### config.mk
export PLATFORM = asap7
export DESIGN_NAME = dht11_poll_ctrl
export DESIGN_NICKNAME = d
export VERILOG_FILES = /design/src/rtl/dht11_poll_ctrl.sv
export SDC_FILE = /design/constraint.sdc
export NUM_CORES = 1
export LEC_CHECK = 0
export ABC_AREA = 1
export BUFFER_PORTS_ARGS = -buffer_cell BUFx2_ASAP7_75t_R
export CAP_MARGIN = 10
export CORE_MARGIN = 1
export CORE_UTILIZATION = 52
export CORNER = TC
export DETAILED_ROUTE_END_ITERATION = 12
export PLACE_DENSITY = 0.78
export SYNTH_ARGS = -nofsm -noshare
export SYNTH_HDL_FRONTEND = slang
export SYNTH_SLANG_ARGS = --single-unit
### constraint.sdc
# times in ps, capacitances in fF
create_clock -name clk -period 292 [get_ports clk]
set_input_delay 73 -clock clk [delete_from_list [all_inputs] [get_ports clk]]
set_output_delay 73 -clock clk [all_outputs]
set_load 1 [all_outputs]
### src/rtl/dht11_poll_ctrl.sv
// -----------------------------------------------------------------------------
// dht11_poll_ctrl
//
// Sequencing controller for the DHT11 single-wire reader. Accepts host read
// requests or polls autonomously. Enforces the sensor's minimum inter-read
// gap, strobes the reader's start input, supervises done with a timeout,
// retries failed reads and latches validated humidity/temperature bytes.
//
// Build option:
//   DHT_POLL_RETRY_EN  defined     -> failed attempts are retried up to
//                                     MAX_RETRY extra times before fail.
//                      undefined   -> the first failed attempt pulses fail.
//
// Ports:
//   clk         system clock (same clock as the reader)
//   rst         synchronous active-high reset
//   req         host read request, single-cycle pulse
//   auto_en     level, keep reading back-to-back while high
//   sens_start  to reader start
//   sens_done   from reader done (level, several cycles wide)
//   sens_error  from reader error, sampled on the done rising edge
//   sens_data   from reader data, sampled on the done rising edge
//   busy        high whenever the controller is not idle
//   data_valid  one-cycle pulse when hum/temp are updated
//   fail        one-cycle pulse when all attempts are exhausted
//   hum, temp   integral humidity / temperature bytes of the last good read
//   err_cnt     failed attempts, saturating at 255
// -----------------------------------------------------------------------------
module dht11_poll_ctrl #(
  parameter int TICK_DIV   = 50000,
  parameter int MIN_GAP_MS = 2000,
  parameter int TIMEOUT_MS = 100,
  parameter int START_HOLD = 128,
  parameter int MAX_RETRY  = 3
) (
  input  logic        clk,
  input  logic        rst,
  input  logic        req,
  input  logic        auto_en,
  output logic        sens_start,
  input  logic        sens_done,
  input  logic        sens_error,
  input  logic [39:0] sens_data,
  output logic        busy,
  output logic        data_valid,
  output logic        fail,
  output logic [7:0]  hum,
  output logic [7:0]  temp,
  output logic [7:0]  err_cnt
);

  // The gap and the timeout never run at the same time, so one ms counter
  // serves both; it saturates at the larger of the two limits.
  localparam int MS_MAX = (MIN_GAP_MS > TIMEOUT_MS) ? MIN_GAP_MS : TIMEOUT_MS;
  localparam int PRE_W  = (TICK_DIV > 1) ? $clog2(TICK_DIV) : 1;
  localparam int MS_W   = $clog2(MS_MAX + 1);
  localparam int HOLD_W = (START_HOLD > 1) ? $clog2(START_HOLD) : 1;

  localparam logic [PRE_W-1:0]  PRE_LAST  = PRE_W'(TICK_DIV - 1);
  localparam logic [MS_W-1:0]   MS_TOP    = MS_W'(MS_MAX);
  localparam logic [MS_W-1:0]   GAP_MS    = MS_W'(MIN_GAP_MS);
  localparam logic [MS_W-1:0]   TO_MS     = MS_W'(TIMEOUT_MS);
  localparam logic [HOLD_W-1:0] HOLD_LAST = HOLD_W'(START_HOLD - 1);

  localparam logic [2:0] S_IDLE = 3'd0;
  localparam logic [2:0] S_GAP  = 3'd1;
  localparam logic [2:0] S_TRIG = 3'd2;
  localparam logic [2:0] S_WAIT = 3'd3;
  localparam logic [2:0] S_EVAL = 3'd4;

  if (TICK_DIV < 1 || START_HOLD < 1 || TIMEOUT_MS < 1 ||
      MIN_GAP_MS < 0 || MAX_RETRY < 0) begin : g_bad_params
    $error("dht11_poll_ctrl: illegal parameter value");
  end

  logic [2:0]        state;
  logic [2:0]        state_nxt;
  logic              tmr_clr;
  logic [PRE_W-1:0]  pre_cnt;
  logic [MS_W-1:0]   ms_cnt;
  logic [HOLD_W-1:0] hold_cnt;
  logic              done_q;
  logic              done_edge;
  logic [7:0]        cap_hum;
  logic [7:0]        cap_temp;
  logic              cap_err;
  logic              eval_timeout;
  logic              eval_err;
  logic              pending;
  logic              unused_data_bits;

`ifdef DHT_POLL_RETRY_EN
  localparam int RETRY_W = (MAX_RETRY > 0) ? $clog2(MAX_RETRY + 1) : 1;
  localparam logic [RETRY_W-1:0] RETRY_TOP = RETRY_W'(MAX_RETRY);
  logic [RETRY_W-1:0] retry_cnt;
  logic               retry_ok;
  assign retry_ok = (retry_cnt != RETRY_TOP);
`endif

  // Only the integral humidity and temperature bytes are kept.
  assign unused_data_bits = ^{sens_data[31:24], sens_data[15:0]};

  // A timeout is reported as an error exactly like a bad checksum.
  assign eval_err = eval_timeout | cap_err;

  // rst also gates the strobe so the reader sees it drop right away.
  assign sens_start = (state == S_TRIG) && !rst;
  assign busy       = (state != S_IDLE);

  // Next-state decode. tmr_clr marks the two points where the shared ms
  // timer restarts: entering TRIG (timeout) and leaving EVAL (gap).
  always_comb begin
    state_nxt = state;
    tmr_clr   = 1'b0;
    case (state)
      S_IDLE: if (req || pending || auto_en) state_nxt = S_GAP;
      S_GAP: begin
        if (ms_cnt >= GAP_MS) begin
          state_nxt = S_TRIG;
          tmr_clr   = 1'b1;
        end
      end
      S_TRIG: if (hold_cnt == HOLD_LAST) state_nxt = S_WAIT;
      S_WAIT: if (done_edge || (ms_cnt == TO_MS)) state_nxt = S_EVAL;
      S_EVAL: begin
        tmr_clr   = 1'b1;
        state_nxt = S_IDLE;
`ifdef DHT_POLL_RETRY_EN
        if (eval_err && retry_ok) state_nxt = S_GAP;
`endif
      end
      default: state_nxt = S_IDLE;
    endcase
  end

  always_ff @(posedge clk) begin
    if (rst) state <= S_IDLE;
    else     state <= state_nxt;
  end

  // Reset starts the timer from zero, so the first read still honours the gap.
  always_ff @(posedge clk) begin
    if (rst || tmr_clr) begin
      pre_cnt <= '0;
      ms_cnt  <= '0;
    end else if (pre_cnt == PRE_LAST) begin
      pre_cnt <= '0;
      if (ms_cnt != MS_TOP) ms_cnt <= ms_cnt + MS_W'(1);
    end else begin
      pre_cnt <= pre_cnt + PRE_W'(1);
    end
  end

  always_ff @(posedge clk) begin
    if (rst || state != S_TRIG) hold_cnt <= '0;
    else                        hold_cnt <= hold_cnt + HOLD_W'(1);
  end

  // Registered edge detect on done; the payload is captured on the raw edge
  // so it is already stable when WAIT acts on the registered edge.
  always_ff @(posedge clk) begin
    if (rst) begin
      done_q       <= 1'b0;
      done_edge    <= 1'b0;
      cap_hum      <= '0;
      cap_temp     <= '0;
      cap_err      <= 1'b0;
      eval_timeout <= 1'b0;
    end else begin
      done_q    <= sens_done;
      done_edge <= sens_done & ~done_q;
      if (sens_done && !done_q) begin
        cap_hum  <= sens_data[39:32];
        cap_temp <= sens_data[23:16];
        cap_err  <= sens_error;
      end
      if (state == S_WAIT && state_nxt == S_EVAL) eval_timeout <= ~done_edge;
    end
  end

  // One-deep request memory; the IDLE visit that consumes it also clears it.
  always_ff @(posedge clk) begin
    if (rst)                  pending <= 1'b0;
    else if (state == S_IDLE) pending <= 1'b0;
    else if (req)             pending <= 1'b1;
  end

  always_ff @(posedge clk) begin
    if (rst) begin
      data_valid <= 1'b0;
      fail       <= 1'b0;
      hum        <= '0;
      temp       <= '0;
      err_cnt    <= '0;
    end else begin
      data_valid <= 1'b0;
      fail       <= 1'b0;
      if (state == S_EVAL) begin
        if (!eval_err) begin
          hum        <= cap_hum;
          temp       <= cap_temp;
          data_valid <= 1'b1;
        end else begin
          if (err_cnt != 8'hFF) err_cnt <= err_cnt + 8'd1;
`ifdef DHT_POLL_RETRY_EN
          if (!retry_ok) fail <= 1'b1;
`else
          fail <= 1'b1;
`endif
        end
      end
    end
  end

`ifdef DHT_POLL_RETRY_EN
  always_ff @(posedge clk) begin
    if (rst) begin
      retry_cnt <= '0;
    end else if (state == S_EVAL) begin
      if (eval_err && retry_ok) retry_cnt <= retry_cnt + RETRY_W'(1);
      else                      retry_cnt <= '0;
    end
  end
`endif

endmodule

### asap7_excerpts/config.mk
# From asap7/config.mk (excerpt)
# A value set with ?= is a default, which the design's own settings replace.
export DONT_USE_CELLS          = *x1p*_ASAP7* *xp*_ASAP7*
export DONT_USE_CELLS          += SDF* ICG*
export PLACE_DENSITY ?= 0.60
export MIN_ROUTING_LAYER       ?= M2
export MIN_CLK_ROUTING_LAYER   ?= M4
export MAX_ROUTING_LAYER       ?= M7
### asap7_excerpts/tech.lef
# From asap7/lef/asap7_tech_1x_201209.lef (excerpt)
LAYER M2
  TYPE ROUTING ;
  DIRECTION HORIZONTAL ;
  WIDTH 0.018 ;
  PITCH 0.045 0.036 ;
END M2
LAYER M3
  TYPE ROUTING ;
  DIRECTION VERTICAL ;
  PITCH 0.036 ;
  WIDTH 0.018 ;
END M3
LAYER M4
  TYPE ROUTING ;
  DIRECTION HORIZONTAL ;
  PITCH 0.048 ;
  WIDTH 0.024 ;
END M4
LAYER M5
  TYPE ROUTING ;
  DIRECTION VERTICAL ;
  PITCH 0.048 ;
  WIDTH 0.024 ;
END M5
LAYER M6
  TYPE ROUTING ;
  DIRECTION HORIZONTAL ;
  PITCH 0.064 ;
  WIDTH 0.032 ;
END M6
LAYER M7
  TYPE ROUTING ;
  DIRECTION VERTICAL ;
  PITCH 0.064 ;
  WIDTH 0.032 ;
  TYPE ROUTING ;
  DIRECTION VERTICAL ;
END M7
# From asap7/lef/asap7sc7p5t_28_R_1x_220121a.lef (excerpt)
SITE asap7sc7p5t
  CLASS CORE ;
  SIZE 0.054 BY 0.270 ;
END asap7sc7p5t
### asap7_excerpts/setRC.tcl
# From asap7/setRC.tcl (excerpt)
# Resistance in kohm and capacitance in fF, per um of wire. Final timing uses extracted values instead.
set_layer_rc -layer M2 -resistance 4.62311E-02 -capacitance 1.84542E-01
set_layer_rc -layer M3 -resistance 3.63251E-02 -capacitance 1.53955E-01
set_layer_rc -layer M4 -resistance 2.03083E-02 -capacitance 1.89434E-01
set_layer_rc -layer M5 -resistance 1.93005E-02 -capacitance 1.71593E-01
set_layer_rc -layer M6 -resistance 1.18619E-02 -capacitance 1.76146E-01
set_layer_rc -layer M7 -resistance 1.25311E-02 -capacitance 1.47030E-01
set_wire_rc -signal -resistance 3.23151E-02 -capacitance 1.73323E-01
set_wire_rc -clock -resistance 5.13971E-02 -capacitance 1.44549E-01
### asap7_excerpts/cells.lib
/* An excerpt, not the whole library; the values are those that the flow read. It holds, for a
   selection of cell families, the type with the most instances after synthesis (run 1). It also
   covers part of the worst setup path after synthesis (run 1). Delay tables are given for some arcs
   of that path. Units and nominal conditions, the same in each file, are given once. Other cells,
   attributes and tables are omitted. */
/* asap7/lib/NLDM/asap7sc7p5t_INVBUF_RVT_TT_nldm_220122.lib.gz */
library (asap7sc7p5t_INVBUF_RVT_TT_nldm_211120) {
  delay_model : table_lookup;
  capacitive_load_unit (1,ff);
  leakage_power_unit : "1pW";
  time_unit : "1ps";
  voltage_unit : "1V";
  input_threshold_pct_fall : 50;
  input_threshold_pct_rise : 50;
  nom_temperature : 25;
  nom_voltage : 0.7;
  output_threshold_pct_fall : 50;
  output_threshold_pct_rise : 50;
  slew_lower_threshold_pct_fall : 10;
  slew_lower_threshold_pct_rise : 10;
  slew_upper_threshold_pct_fall : 90;
  slew_upper_threshold_pct_rise : 90;
  operating_conditions (PVT_0P7V_25C) {
    process : 1;
    temperature : 25;
    voltage : 0.7;
  }
  lu_table_template (delay_template_7x7_x1) {
    variable_1 : input_net_transition;
    variable_2 : total_output_net_capacitance;
  }
  cell (BUFx12f_ASAP7_75t_R) {
    area : 0.26244;
    pin (Y) {
      direction : output;
      function : "A";
      timing () {
        related_pin : "A";
        timing_sense : positive_unate;
        timing_type : combinational;
        cell_rise (delay_template_7x7_x1) {
          index_1 ("5, 10, 20, 40, 80, 160, 320");
          index_2 ("5.76, 11.52, 23.04, 46.08, 92.16, 184.32, 368.64");
          values ( \
            "15.1862, 17.7752, 22.2719, 30.6077, 46.8387, 79.0733, 143.455", \
            "16.961, 19.547, 24.0485, 32.4115, 48.6556, 80.9249, 145.258", \
            "20.194, 22.7676, 27.2723, 35.6106, 51.8465, 84.1, 148.491", \
            "25.062, 27.7024, 32.2982, 40.6709, 56.8764, 89.1262, 153.534", \
            "31.7529, 34.5034, 39.1339, 47.5545, 63.868, 96.2138, 160.479", \
            "40.5799, 43.5814, 48.4611, 56.9025, 73.1442, 105.411, 169.9", \
            "51.7309, 55.1891, 60.4784, 69.1332, 85.4139, 117.54, 181.874" \
          );
        }
      }
    }
    pin (A) {
      direction : input;
      capacitance : 2.34288;
      rise_capacitance : 2.34288;
      fall_capacitance : 2.34141;
    }
  }
  cell (INVx1_ASAP7_75t_R) {
    area : 0.04374;
    leakage_power () {
      value : 51.1588;
    }
    pin (Y) {
      direction : output;
      function : "!A";
    }
    pin (A) {
      direction : input;
      capacitance : 0.619928;
      rise_capacitance : 0.619928;
      fall_capacitance : 0.619647;
    }
  }
}
/* asap7/lib/NLDM/asap7sc7p5t_SEQ_RVT_TT_nldm_220123.lib */
library (asap7sc7p5t_SEQ_RVT_TT_nldm_220123) {
  cell (DFFHQNx1_ASAP7_75t_R) {
    area : 0.2916;
    leakage_power () {
      value : 229.737;
    }
    pin (QN) {
      direction : output;
      function : "IQN";
    }
    pin (CLK) {
      direction : input;
      capacitance : 0.474736;
      rise_capacitance : 0.474467;
      fall_capacitance : 0.474736;
    }
    pin (D) {
      direction : input;
      capacitance : 0.558822;
      rise_capacitance : 0.558822;
      fall_capacitance : 0.555706;
    }
    ff (IQN,IQNN) {
      clocked_on : "CLK";
      next_state : "!D";
    }
  }
}
/* asap7/lib/NLDM/asap7sc7p5t_SIMPLE_RVT_TT_nldm_211120.lib.gz */
library (asap7sc7p5t_SIMPLE_RVT_TT_nldm_211120) {
  lu_table_template (delay_template_7x7_x1) {
    variable_1 : input_net_transition;
    variable_2 : total_output_net_capacitance;
  }
  cell (NAND2x1_ASAP7_75t_R) {
    area : 0.08748;
    leakage_power () {
      value : 91.2355;
    }
    pin (Y) {
      direction : output;
      function : "(!A) + (!B)";
    }
    pin (A) {
      direction : input;
      capacitance : 0.990183;
      rise_capacitance : 0.990183;
      fall_capacitance : 0.953971;
    }
    pin (B) {
      direction : input;
      capacitance : 0.990331;
      rise_capacitance : 0.988843;
      fall_capacitance : 0.990331;
    }
  }
  cell (NAND2x2_ASAP7_75t_R) {
    area : 0.1458;
    pin (Y) {
      direction : output;
      function : "(!A) + (!B)";
      timing () {
        related_pin : "B";
        timing_sense : negative_unate;
        timing_type : combinational;
        cell_rise (delay_template_7x7_x1) {
          index_1 ("5, 10, 20, 40, 80, 160, 320");
          index_2 ("1.44, 2.88, 5.76, 11.52, 23.04, 46.08, 92.16");
          values ( \
            "8.55846, 11.6375, 17.5814, 29.141, 52.0179, 97.6616, 188.907", \
            "10.295, 13.3457, 19.2224, 30.8196, 53.7091, 99.3381, 190.594", \
            "13.4508, 16.9193, 22.8014, 34.3481, 57.3793, 103.087, 194.19", \
            "17.9853, 22.6464, 30.0821, 42.0118, 64.8345, 110.384, 201.503", \
            "24.4276, 30.8978, 40.9095, 56.0028, 79.8764, 125.16, 216.191", \
            "33.6499, 42.5444, 56.2274, 77.4247, 108.551, 155.981, 247.081", \
            "47.8284, 59.1631, 78.1231, 107.036, 149.713, 212.42, 307.624" \
          );
        }
      }
    }
    pin (A) {
      direction : input;
      capacitance : 1.92205;
      rise_capacitance : 1.92205;
      fall_capacitance : 1.84754;
    }
    pin (B) {
      direction : input;
      capacitance : 2.03952;
      rise_capacitance : 2.03814;
      fall_capacitance : 2.03952;
    }
  }
  cell (NOR2x1_ASAP7_75t_R) {
    area : 0.08748;
    pin (Y) {
      direction : output;
      function : "(!A * !B)";
      timing () {
        related_pin : "B";
        timing_sense : negative_unate;
        timing_type : combinational;
        cell_fall (delay_template_7x7_x1) {
          index_1 ("5, 10, 20, 40, 80, 160, 320");
          index_2 ("0.72, 1.44, 2.88, 5.76, 11.52, 23.04, 46.08");
          values ( \
            "7.43746, 9.9339, 14.7059, 24.0768, 42.7838, 80.1094, 154.764", \
            "9.06089, 11.5417, 16.4448, 25.7787, 44.5342, 81.8424, 156.466", \
            "11.6821, 14.8341, 19.867, 29.299, 48.0189, 85.2409, 159.968", \
            "15.2783, 19.5744, 26.2043, 36.3938, 55.0684, 92.5107, 166.811", \
            "20.1884, 25.9605, 35.1044, 48.7026, 69.7167, 107.044, 181.205", \
            "26.9752, 34.8514, 47.2917, 66.0905, 94.0984, 135.964, 210.14", \
            "36.3657, 47.0843, 63.6853, 89.4632, 127.108, 184.665, 268.804" \
          );
        }
      }
    }
    pin (A) {
      direction : input;
      capacitance : 1.00136;
      rise_capacitance : 0.963743;
      fall_capacitance : 1.00136;
    }
    pin (B) {
      direction : input;
      capacitance : 1.01718;
      rise_capacitance : 1.01718;
      fall_capacitance : 1.01471;
    }
  }
}
# The excerpt's cells in the synthesized netlist (run 1)
[synth_cells_by_type]
columns = ["lib_cell", "count", "total_area_um2"]
rows = [
  ["DFFHQNx1", 84, 24.494],
  ["INVx1", 56, 2.449],
  ["NAND2x1", 48, 4.199],
  ["NOR2x1", 36, 3.149],
  ["NAND2x2", 10, 1.458],
  ["BUFx12f", 1, 0.262],
  ["other types (28)", 211, 23.707],
  ["total", 446, 59.720],
]

# Worst setup path after synthesis (run 1), arc by arc
# No wires, ideal clock.
[synth_path_start]
path_kind = "reg-to-reg"
launch_clk_at_ps = 0.0
[synth_path_arcs]
columns = ["lib_cell", "pins", "edge_in_out", "input_transition_ps", "fanout", "load_fF", "cell_delay_ps", "t_out_ps"]
rows = [
  ["DFFHQNx1", "CLK->QN", "rise->fall", 0.0, 6, 5.31, 67.7, 67.7],
  ["INVx2", "A->Y", "fall->rise", 50.3, 1, 1.02, 14.5, 82.2],
  ["NOR2x1", "B->Y", "rise->fall", 16.4, 1, 2.04, 15.7, 97.9],
  ["NAND2x2", "B->Y", "fall->rise", 25.2, 1, 2.50, 17.4, 115.4],
  ["NOR3x2", "B->Y", "rise->fall", 21.3, 2, 3.33, 19.4, 134.8],
  ["NAND2x2", "B->Y", "fall->rise", 25.9, 3, 3.60, 20.2, 154.9],
  ["AND3x4", "A->Y", "rise->rise", 24.9, 2, 3.54, 32.0, 186.9],
  ["BUFx12f", "A->Y", "rise->rise", 16.1, 10, 10.56, 21.1, 208.0],
  ["AND3x4", "A->Y", "rise->rise", 13.3, 1, 0.56, 24.4, 232.5],
]
[synth_capture]
t_arrival_ps = 232.5
required_time_ps = 272.7
setup_slack_ps = 40.3

==> impl_metrics.toml, run 1 <==
[power_and_ir_drop]
power_density_nw_per_um2 = 9480
finalPower_mw = 0.647
vdd_drop_max_uv = 4200
power.leakage_nw = 63.1

[grt]
grt_overflow = 0
grt_max_degree = 36
track_usage_pct = 6.97
grt_first_pass_wirelength_um = 1520
grt_pass1_vias = 3618

[placed_design]
io_buffers = 49
routabilityCongestion = 0.547
post-dp-hpwl_um = 653

[cells_and_area]
mostFrequentLayoutCell = "DFFHQNx1"
drive_above_1_share_pct = 36.5
syn_to_final_growth_pct = 14.3
final_cell_mix = "84 x DFFHQNx1, 55 x INVx1, 49 x BUFx2, 48 x NAND2x1, 36 x NOR2x1"
n_antenna_cell = 0
nets = 556
fin_util_pct = 60.9

[routing]
drc = 0
firstDrtPassIters = 2
viasPerCell = 6.31
via_count = 3740
drt-initial-drc-count = 96
detail-route-antenna-nets = 0
drt_wl_total_um = 903
wl_per_cell_um = 1.52

[yosys]
synth-xor-area-share_pct = 2.98
synth-seq-area-share_pct = 41.0
synthSimpleGateAreaFrac_pct = 31.7
syn_avg_cell_area_um2 = 0.134
synth-compound-area-share_pct = 16.2
syn_inst = 446
ys.warnings.count = 1
synthArstFlopShare_pct = 0
synth_cell_types = 34
synth.area.top_cells = "DFFHQNx1 41%, NAND2x1 7.0%, AOI21x1 6.3%, NOR2x1 5.3%, INVx1 4.1%"
synth_top_cell_area_share_pct = 41.0
synth_largest_area_cell = "DFFHQNx1"
synthesis.area_um2 = 59.7
synth_fp_nets = 492
synth_ff_type = "DFFHQNx1"
synth_comb_area_leader = "simple AND/OR/NAND/NOR gates"
synthAdderAreaFrac_pct = 0
yosys_register_bits = 84

[clock_network]
clkTransAtPathRegs_ps = 27
cts_max_path_buffers = 2
postCtsHoldBufs = 0
clkSinkCount = 84
htree_levels = 3
cts_buffers = 9
cts_root_buf = "BUFx4"
cts_tree = "built"
clock_latency_ps = 65

[timing]
setup_violations = 0
finalClockSkew_ps = 4.13
hold_viol_final = 0
tightest_slew_ps = 94.3
min_period_over_period_pct = 97.9
max_slew_margin_pct = 70.5
setup_tns_ps = 0
slew_viol_final = 0
timing.fmax_mhz = 3500
fin_crit_ps = 286
holdWs_ps = 21.5

[flow_run]
maxCapViolations = 0

[worst_setup_path]
worstSetupPathType = "reg2out"
worst_setup_path_start_kind = "register"
cp_max_fo = 3
required_ps = 219
timing.rr.end = "ms_cnt[10]$_SDFFE_PP0P_"
reg2reg_depth = 7
cp.arrival_ps = 213
r2r_slack_ps = 23
end_kind = "primary output"
r2r-start = "pre_cnt[1]$_SDFF_PP0_"

[floorplanning]
core.rowCount = 39
die_w_um = 12.7
die_area_um2 = 162
start_util_pct = 53.3
ios = 74
die_height_um = 12.7
core_um2 = 112

[worst_hold_path]
hp-start = "rst"
min_to = "state[0]$_SDFF_PP0_"
hold_path.class = "in2reg"
worstHoldPathCells = 2

[run_status]
status = "completed"
worst max-delay path, cell delays in order, from the launching register on:
cell	delay, ps
DFFHQNx1	62
INVx2	15
AND3x2	32
AND2x4	21
BUFx2	18
sequential cells by signal, summed over array words and instances (netlist names):
signal,count
data_valid,1
done_q,1
pre_cnt,16
state,3
cap_temp,8
temp,8
done_edge,1
pending,1
ms_cnt,11
eval_timeout,1
cap_err,1
hold_cnt,7
cap_hum,8
fail,1
err_cnt,8
hum,8
where the power goes:
part / switching (mW) / internal, mW / total (mW)
sequential: 0.00539 / 0.346 / 0.351
clock: 0.128 / 0.127 / 0.254
combinational: 0.0209 / 0.0202 / 0.0411
how the worst max path moves through the flow:
stage,start,to,slack [ps],depth (start not counted)
after floorplan,pre_cnt[7]$_SDFF_PP0_,pre_cnt[8]$_SDFF_PP0_,40,8
after global placement,ms_cnt[7]$_SDFFE_PP0P_,ms_cnt[10]$_SDFFE_PP0P_,23,8
after detailed placement,ms_cnt[7]$_SDFFE_PP0P_,ms_cnt[10]$_SDFFE_PP0P_,22,8
after CTS,state[1]$_SDFF_PP0_,sens_start,4,4
after global routing,state[1]$_SDFF_PP0_,sens_start,-0.3,4
final,state[1]$_SDFF_PP0_,sens_start,6,4
logic make-up after synthesis:
logic type,Yosys count
compound gates,90
xor+xnor,11
buf+inv,85
flops,84
simple gates,176
what timing repair did:
action | 4_1_cts | 5_1_grt
setup endpoints to repair | 1 | 1
gates cloned | 0 | 0
gates resized for setup | 2 | 1
setup buffers | 3 | 0
per-layer routing:
layer | routed length (um) | GRT usage (%) | vias to the layer above | share of wire (%)
M6 | 0 | 0 | 2 | 0
M4 | 59 | 2.34 | 40 | 6.5
M2 | 354 | 14.8 | 2022 | 39
M5 | 39 | 3.13 | 2 | 4.3
M7 | 0 | 0 | - | 0
M3 | 449 | 14.0 | 127 | 50
M1 | - | - | 1547 | -
layout make-up:
class / count / area (um^2)
clock inverter: 4 / 0.612
clock buffer: 12 / 1.76
timing repair buffer: 68 / 5.29
multi-input combinational: 277 / 30.5
tap: 78 / 2.27
inverter: 70 / 3.32
fill: 562 / 43.8
sequential: 84 / 24.5
per-stage QoR:
stage / std cells / setup slack, ps / instance area, um^2
after CTS: 593 / 4.50 / 68.2
after global routing: 593 / -0.290 / 68.2
final: 593 / 6.24 / 68.2
after floorplan: 446 / 40.3 / 59.7
after detailed placement: 574 / 22.0 / 65.5
after global placement: 574 / 22.7 / 65.5
cells in the mapped netlist, types with 3 or more instances:
cell and instances:
DFFHQNx1 84, AOI21x1 32, INVx3 3, OA211x2 18, XOR2x2 8, INVx1 56
AO21x1 22, AND3x1 20, NAND3x1 7, AND2x2 12, NOR2x2 11, NAND2x1 48
INVx2 11, OAI21x1 6, NAND2x2 10, NOR2x1 36, OA21x2 12, NOR3x1 4
BUFx2 9, OR3x1 9, AND3x4 8
(Power assumes the default switching activity.)
==> run 2, diff against run 1 <==
- CTS_BUF_LIST: not set -> BUFx8_ASAP7_75t_R
- PLACE_DENSITY: 0.78 -> 0.8
- clock period: 292 -> 230 ps (I/O delays scaled with it)
==> run 2 against run 1 <==
Net effect:
- the run now ends with negative setup slack unresolved
- first-iteration DRC count is 7.3% higher
- combinational power is 44% higher
- sequential cell count stayed put
- critical endpoint unchanged
==> impl_metrics.toml, run 2 (synthesis gave the netlist of run 1 again) <==
[clock_network]
htree_levels = 3
cts_root_buf = "BUFx8"
cts_max_path_buffers = 2
clkTransAtPathRegs_ps = 19
cts_tree = "built"
cts_buffers = 9
clock_latency_ps = 55
clkSinkCount = 84

[cells_and_area]
multi_input_area_um2 = 31.8
n_antenna_cell = 0
mostFrequentLayoutCell = "BUFx3"
nFillCells = 515
reg_top3 = "pre_cnt (16), ms_cnt (11)"
seq_area_um2 = 24.5
largest_reg_flops = 16
top_register = "pre_cnt"
syn_to_final_growth_pct = 29.6
final_cell_mix = "86 x BUFx3, 83 x DFFHQNx1, 50 x INVx1, 47 x BUFx2, 43 x NAND2x1"
stdcell_count = 670
nets = 633
drive_above_1_share_pct = 47.5

[placed_design]
dp.cells = 635
post-dp-hpwl_um = 764
io_buffers = 49
routabilityCongestion = 0.539

[power_and_ir_drop]
finalPower_mw = 0.850
internal_power_mw = 0.637
swShare_pct = 25.1
clockPowerShare_pct = 40.3
pwr-share-comb_pct = 7.0
power.leakage_nw = 82.3
p_sw_mw = 0.213
p_seq_share_pct = 52.8
power_density_nw_per_um2 = 11000
vdd_drop_max_uv = 5320

[timing]
layout_setup_ws_ps = -36.5
timing.fmax_mhz = 3750
fin_crit_ps = 266
finalClockSkew_ps = 4.25
min_period_over_period_pct = 116
slew_viol_final = 0
rsz0062_at_grt = "yes"
setup_tns_ps = -612
hold_viol_final = 0
tightest_slew_ps = 62.1
max_slew_margin_pct = 80.6
setup_violations = 50

[floorplanning]
core_um2 = 112
die_w_um = 12.7
die_area_um2 = 162
die_height_um = 12.7
core.rowCount = 39
start_util_pct = 53.3
ios = 74

[worst_setup_path]
worstSetupPathType = "reg2out"
required_ps = 173
cp.arrival_ps = 209
cp_max_fo = 3
r2r_slack_ps = -23
worst_setup_path_start_kind = "register"
end_kind = "primary output"

[routing]
via_count = 4158
firstDrtPassIters = 4
drc = 0
drt_wl_total_um = 1100
viasPerCell = 6.21
drt-initial-drc-count = 103
detail-route-antenna-nets = 0
wl_per_cell_um = 1.63

[worst_hold_path]
hold_path.class = "in2reg"

[grt]
grt_overflow = 0
grt_max_degree = 36
grt_first_pass_wirelength_um = 1830
track_usage_pct = 8.43
grt_pass1_vias = 4121

[run_status]
violations = "negative setup slack"
status = "complete, but fails checks"

[flow_run]
maxCapViolations = 0
[run 2: repair_timing]
item | in CTS | in global routing
cloned | 1 | 1
setup endpoints to repair | 31 | 50
hold buffers | 0 | 0
hold endpoints to repair | 0 | 0
gates resized for setup | 20 | 12
setup buffers | 11 | 7
pin swaps | 29 | 23
[run 2: worst max-delay path, stage by stage, from the launching register on]
cell	delay, ps
DFFHQNx1	54
BUFx3	24
INVx2	9
AND3x1	27
AND2x2	23
BUFx3	17
[run 2: metrics by stage]
stage               setup slack [ps]  instance area, um^2  utilization [%]  hold slack (ps)
floorplan                      -20.6                 60.0                -             51.4
detailed placement             -19.4                 71.4             63.8             53.0
CTS                            -37.8                 76.5             68.3             22.0
global route                   -45.6                 77.4             69.1             20.7
global placement               -16.9                 71.4             63.8             52.8
finish                         -36.5                 77.4             69.1             22.8
[run 2: cell type report]
cell class	instances	area share, %
clock inverters	6	1.37
flip-flops and latches	84	31.7
repair buffers	144	16.2
inverters	70	4.54
well taps	78	2.94
multi-input cells	278	41.0
clock buffers	10	2.26
[run 2: layer usage]
layer | track usage [%] | share of wire [%] | routed length [um]
M4 | 2.88 | 7.4 | 81
M7 | 0 | 0 | 0
M3 | 18.0 | 52 | 571
M2 | 17.7 | 37 | 408
M5 | 2.42 | 2.9 | 32
M6 | 0 | 0 | 0
[run 2: worst paths after layout]
path / from / endpoint / cells past startpoint
max: state[1]$_SDFF_PP0_ / sens_start / 5
min: rst / err_cnt[7]$_SDFFE_PP0P_ / 2
max reg2reg: pre_cnt[13]$_SDFF_PP0_ / ms_cnt[7]$_SDFFE_PP0P_ / 9
min reg2reg: temp[2]$_SDFFE_PP0P_ / temp[2]$_SDFFE_PP0P_ / 1
[run 2: power by group through the flow]
stage,Clock (mW),Combinational (mW),Sequential [mW]
floorplan,0,0.0427,0.464
global placement,0,0.0546,0.464
detailed placement,0,0.0557,0.464
CTS,0.344,0.0584,0.449
global route,0.358,0.0619,0.448
finish,0.342,0.0593,0.448
==> run 3, diff against run 2 <==
- CELL_PAD_IN_SITES_DETAIL_PLACEMENT: not set -> 1
- CELL_PAD_IN_SITES_GLOBAL_PLACEMENT: not set -> 2
- CORE_UTILIZATION: 52 -> 35
- PLACE_DENSITY: 0.8 -> 0.82
- SETUP_SLACK_MARGIN: not set -> 30.0
==> run 3 against run 2 <==
Net effect:
- the run still ends with negative setup slack unresolved
- cell count grew 6.6%
- final area grew 4.3%
- worst hold slack lost 2.5 ps
- clock skew shrank 0.90 ps
- sequential share of layout area shrank 1.3 points
- clock power shrank 2%
- combinational power grew 2%
- sequential power is essentially flat
- fmax grew 2.4%
- routed wire length grew 8.9%
- critical path type unchanged
==> impl_metrics.toml, run 3 (synthesis gave the netlist of run 1 again) <==
[run_status]
status = "complete, but fails checks"
violations = "negative setup slack"

[timing]
layout_setup_ws_ps = -30.3
slew_viol_final = 0
rsz0062_at_grt = "yes"
setup_violations = 52
hold_viol_final = 0
fin_crit_ps = 260
timing.fmax_mhz = 3840
finalClockSkew_ps = 3.35
min_period_over_period_pct = 113
tightest_slew_ps = 62.5
holdWs_ps = 20.4
max_slew_margin_pct = 80.5

[cells_and_area]
top_register = "pre_cnt"
reg_top3 = "pre_cnt (16), ms_cnt (11)"
final_cell_mix = "130 x BUFx3, 83 x DFFHQNx1, 47 x INVx1, 44 x NAND2x1"
n_antenna_cell = 0
largest_reg_flops = 16
mostFrequentLayoutCell = "BUFx3"
drive_above_1_share_pct = 50.5
fin_util_pct = 47.9
stdcell_count = 714
nets = 659
syn_to_final_growth_pct = 35.3
nFillCells = 1107

[floorplanning]
core.rowCount = 48
die_w_um = 15.1
die_area_um2 = 227
ios = 74
core_um2 = 169
start_util_pct = 35.4
die_height_um = 15.1

[clock_network]
htree_levels = 3
postCtsHoldBufs = 0
clkSinkCount = 84
cts_tree = "built"
clock_latency_ps = 55
cts_root_buf = "BUFx8"
cts_max_path_buffers = 2
cts_buffers = 9
clkTransAtPathRegs_ps = 19

[grt]
track_usage_pct = 6.73
grt_pass1_vias = 4397
grt_first_pass_wirelength_um = 1990
grt_max_degree = 30
grt_overflow = 0

[power_and_ir_drop]
power.leakage_nw = 90.5
power_density_nw_per_um2 = 10400
vdd_drop_max_uv = 3090

[routing]
m4_wirelength_um = 58
drt_wl_total_um = 1190
drt-m2-wl_um = 478
wl_per_cell_um = 1.67
drc = 0
via_count = 4139
drt-initial-drc-count = 52
viasPerCell = 5.80
route.m3.wl_um = 614
detail-route-antenna-nets = 0
firstDrtPassIters = 4

[worst_setup_path]
worst_setup_path_start_kind = "register"
required_ps = 173
cp.arrival_ps = 203
cpMaxStageDelayCell = "DFFHQNx1"
end_kind = "primary output"
cp_max_fo = 3
path_cells = "BUFx3 -> AND3x4 -> AND2x4 -> BUFx6f"
path_buf_inv = 2
max_stage_delay_ps = 60
worstSetupPathType = "reg2out"
crit_family = "flip-flops"

[placed_design]
io_buffers = 49
dp.cells = 645
post-dp-hpwl_um = 836
routabilityCongestion = 0.533

[flow_run]
maxCapViolations = 0

[worst_hold_path]
hold_path.class = "in2reg"
-- run 3: cell count changes in the layout (fill, tap and decap cells not counted), moves of 3 or more --
cell / previous run / this run
BUFx6f: 11 / 17
INVx5: 0 / 4
BUFx3: 86 / 130
NOR2x2: 13 / 16
BUFx2: 47 / 22
INVx1: 50 / 47
-- run 3: worst paths after layout --
| path | startpoint | end | slack, ps | cells past startpoint |
|---|---|---|---|---|
| min reg2reg | hold_cnt[6]$_SDFF_PP0_ | hold_cnt[6]$_SDFF_PP0_ | 60 | 1 |
| min | rst | state[0]$_SDFF_PP0_ | 20 | 2 |
| max reg2reg | state[0]$_SDFF_PP0_ | err_cnt[1]$_SDFFE_PP0P_ | -21 | 8 |
| max | state[2]$_SDFF_PP0_ | sens_start | -30 | 4 |
-- run 3: cell type report --
class                      count  area [um^2]  area share (%)
clock inverter                 7        0.948            1.17
timing repair buffer         169         15.5            19.1
tap                           96         2.80            3.47
multi-input combinational    279         31.9            39.5
inverter                      70         3.56            4.40
clock buffer                   9         1.57            1.95
sequential                    84         24.5            30.3
-- run 3: worst register-to-register path, stage delays in order (launching register included) --
cell	delay [ps]
DFFHQNx1	57
BUFx3	23
BUFx3	17
AND3x4	28
NAND2x2	11
AOI21x1	32
BUFx3	30
AO21x1	19
AND3x1	23
-- run 3: power by group --
| group | leakage (nW) | switching, mW | internal, mW |
|---|---|---|---|
| sequential | 18.6 | 0.00643 | 0.442 |
| clock | 3.07 | 0.182 | 0.153 |
| combinational | 68.8 | 0.0297 | 0.0308 |
| total | 90.5 | 0.218 | 0.626 |
-- run 3: repair_timing --
item,CTS,global route
setup endpoints to repair,87,84
setup buffers,32,18
pin swaps,27,8
resized for setup,55,10
gates cloned,3,0
-- run 3: routing by layer --
metal	share of wire [%]	GRT usage (%)
M3	52	14.3
M6	0.25	0
M4	4.9	2.44
M5	3.2	2.26
M2	40	13.7
M7	0	0
-- run 3: through the flow --
| step | TNS [ps] | area, um^2 | total power [mW] | worst slack [ps] |
|---|---|---|---|---|
| final | -765 | 80.8 | 0.844 | -30.3 |
| after global routing | -1072 | 80.8 | 0.866 | -38.1 |
| after CTS | -705 | 78.8 | 0.848 | -31.8 |
| after detailed placement | -352 | 71.4 | 0.521 | -25.7 |
| after global placement | -306 | 71.4 | 0.520 | -24.2 |
| after floorplan | -285 | 60.4 | 0.507 | -20.6 |
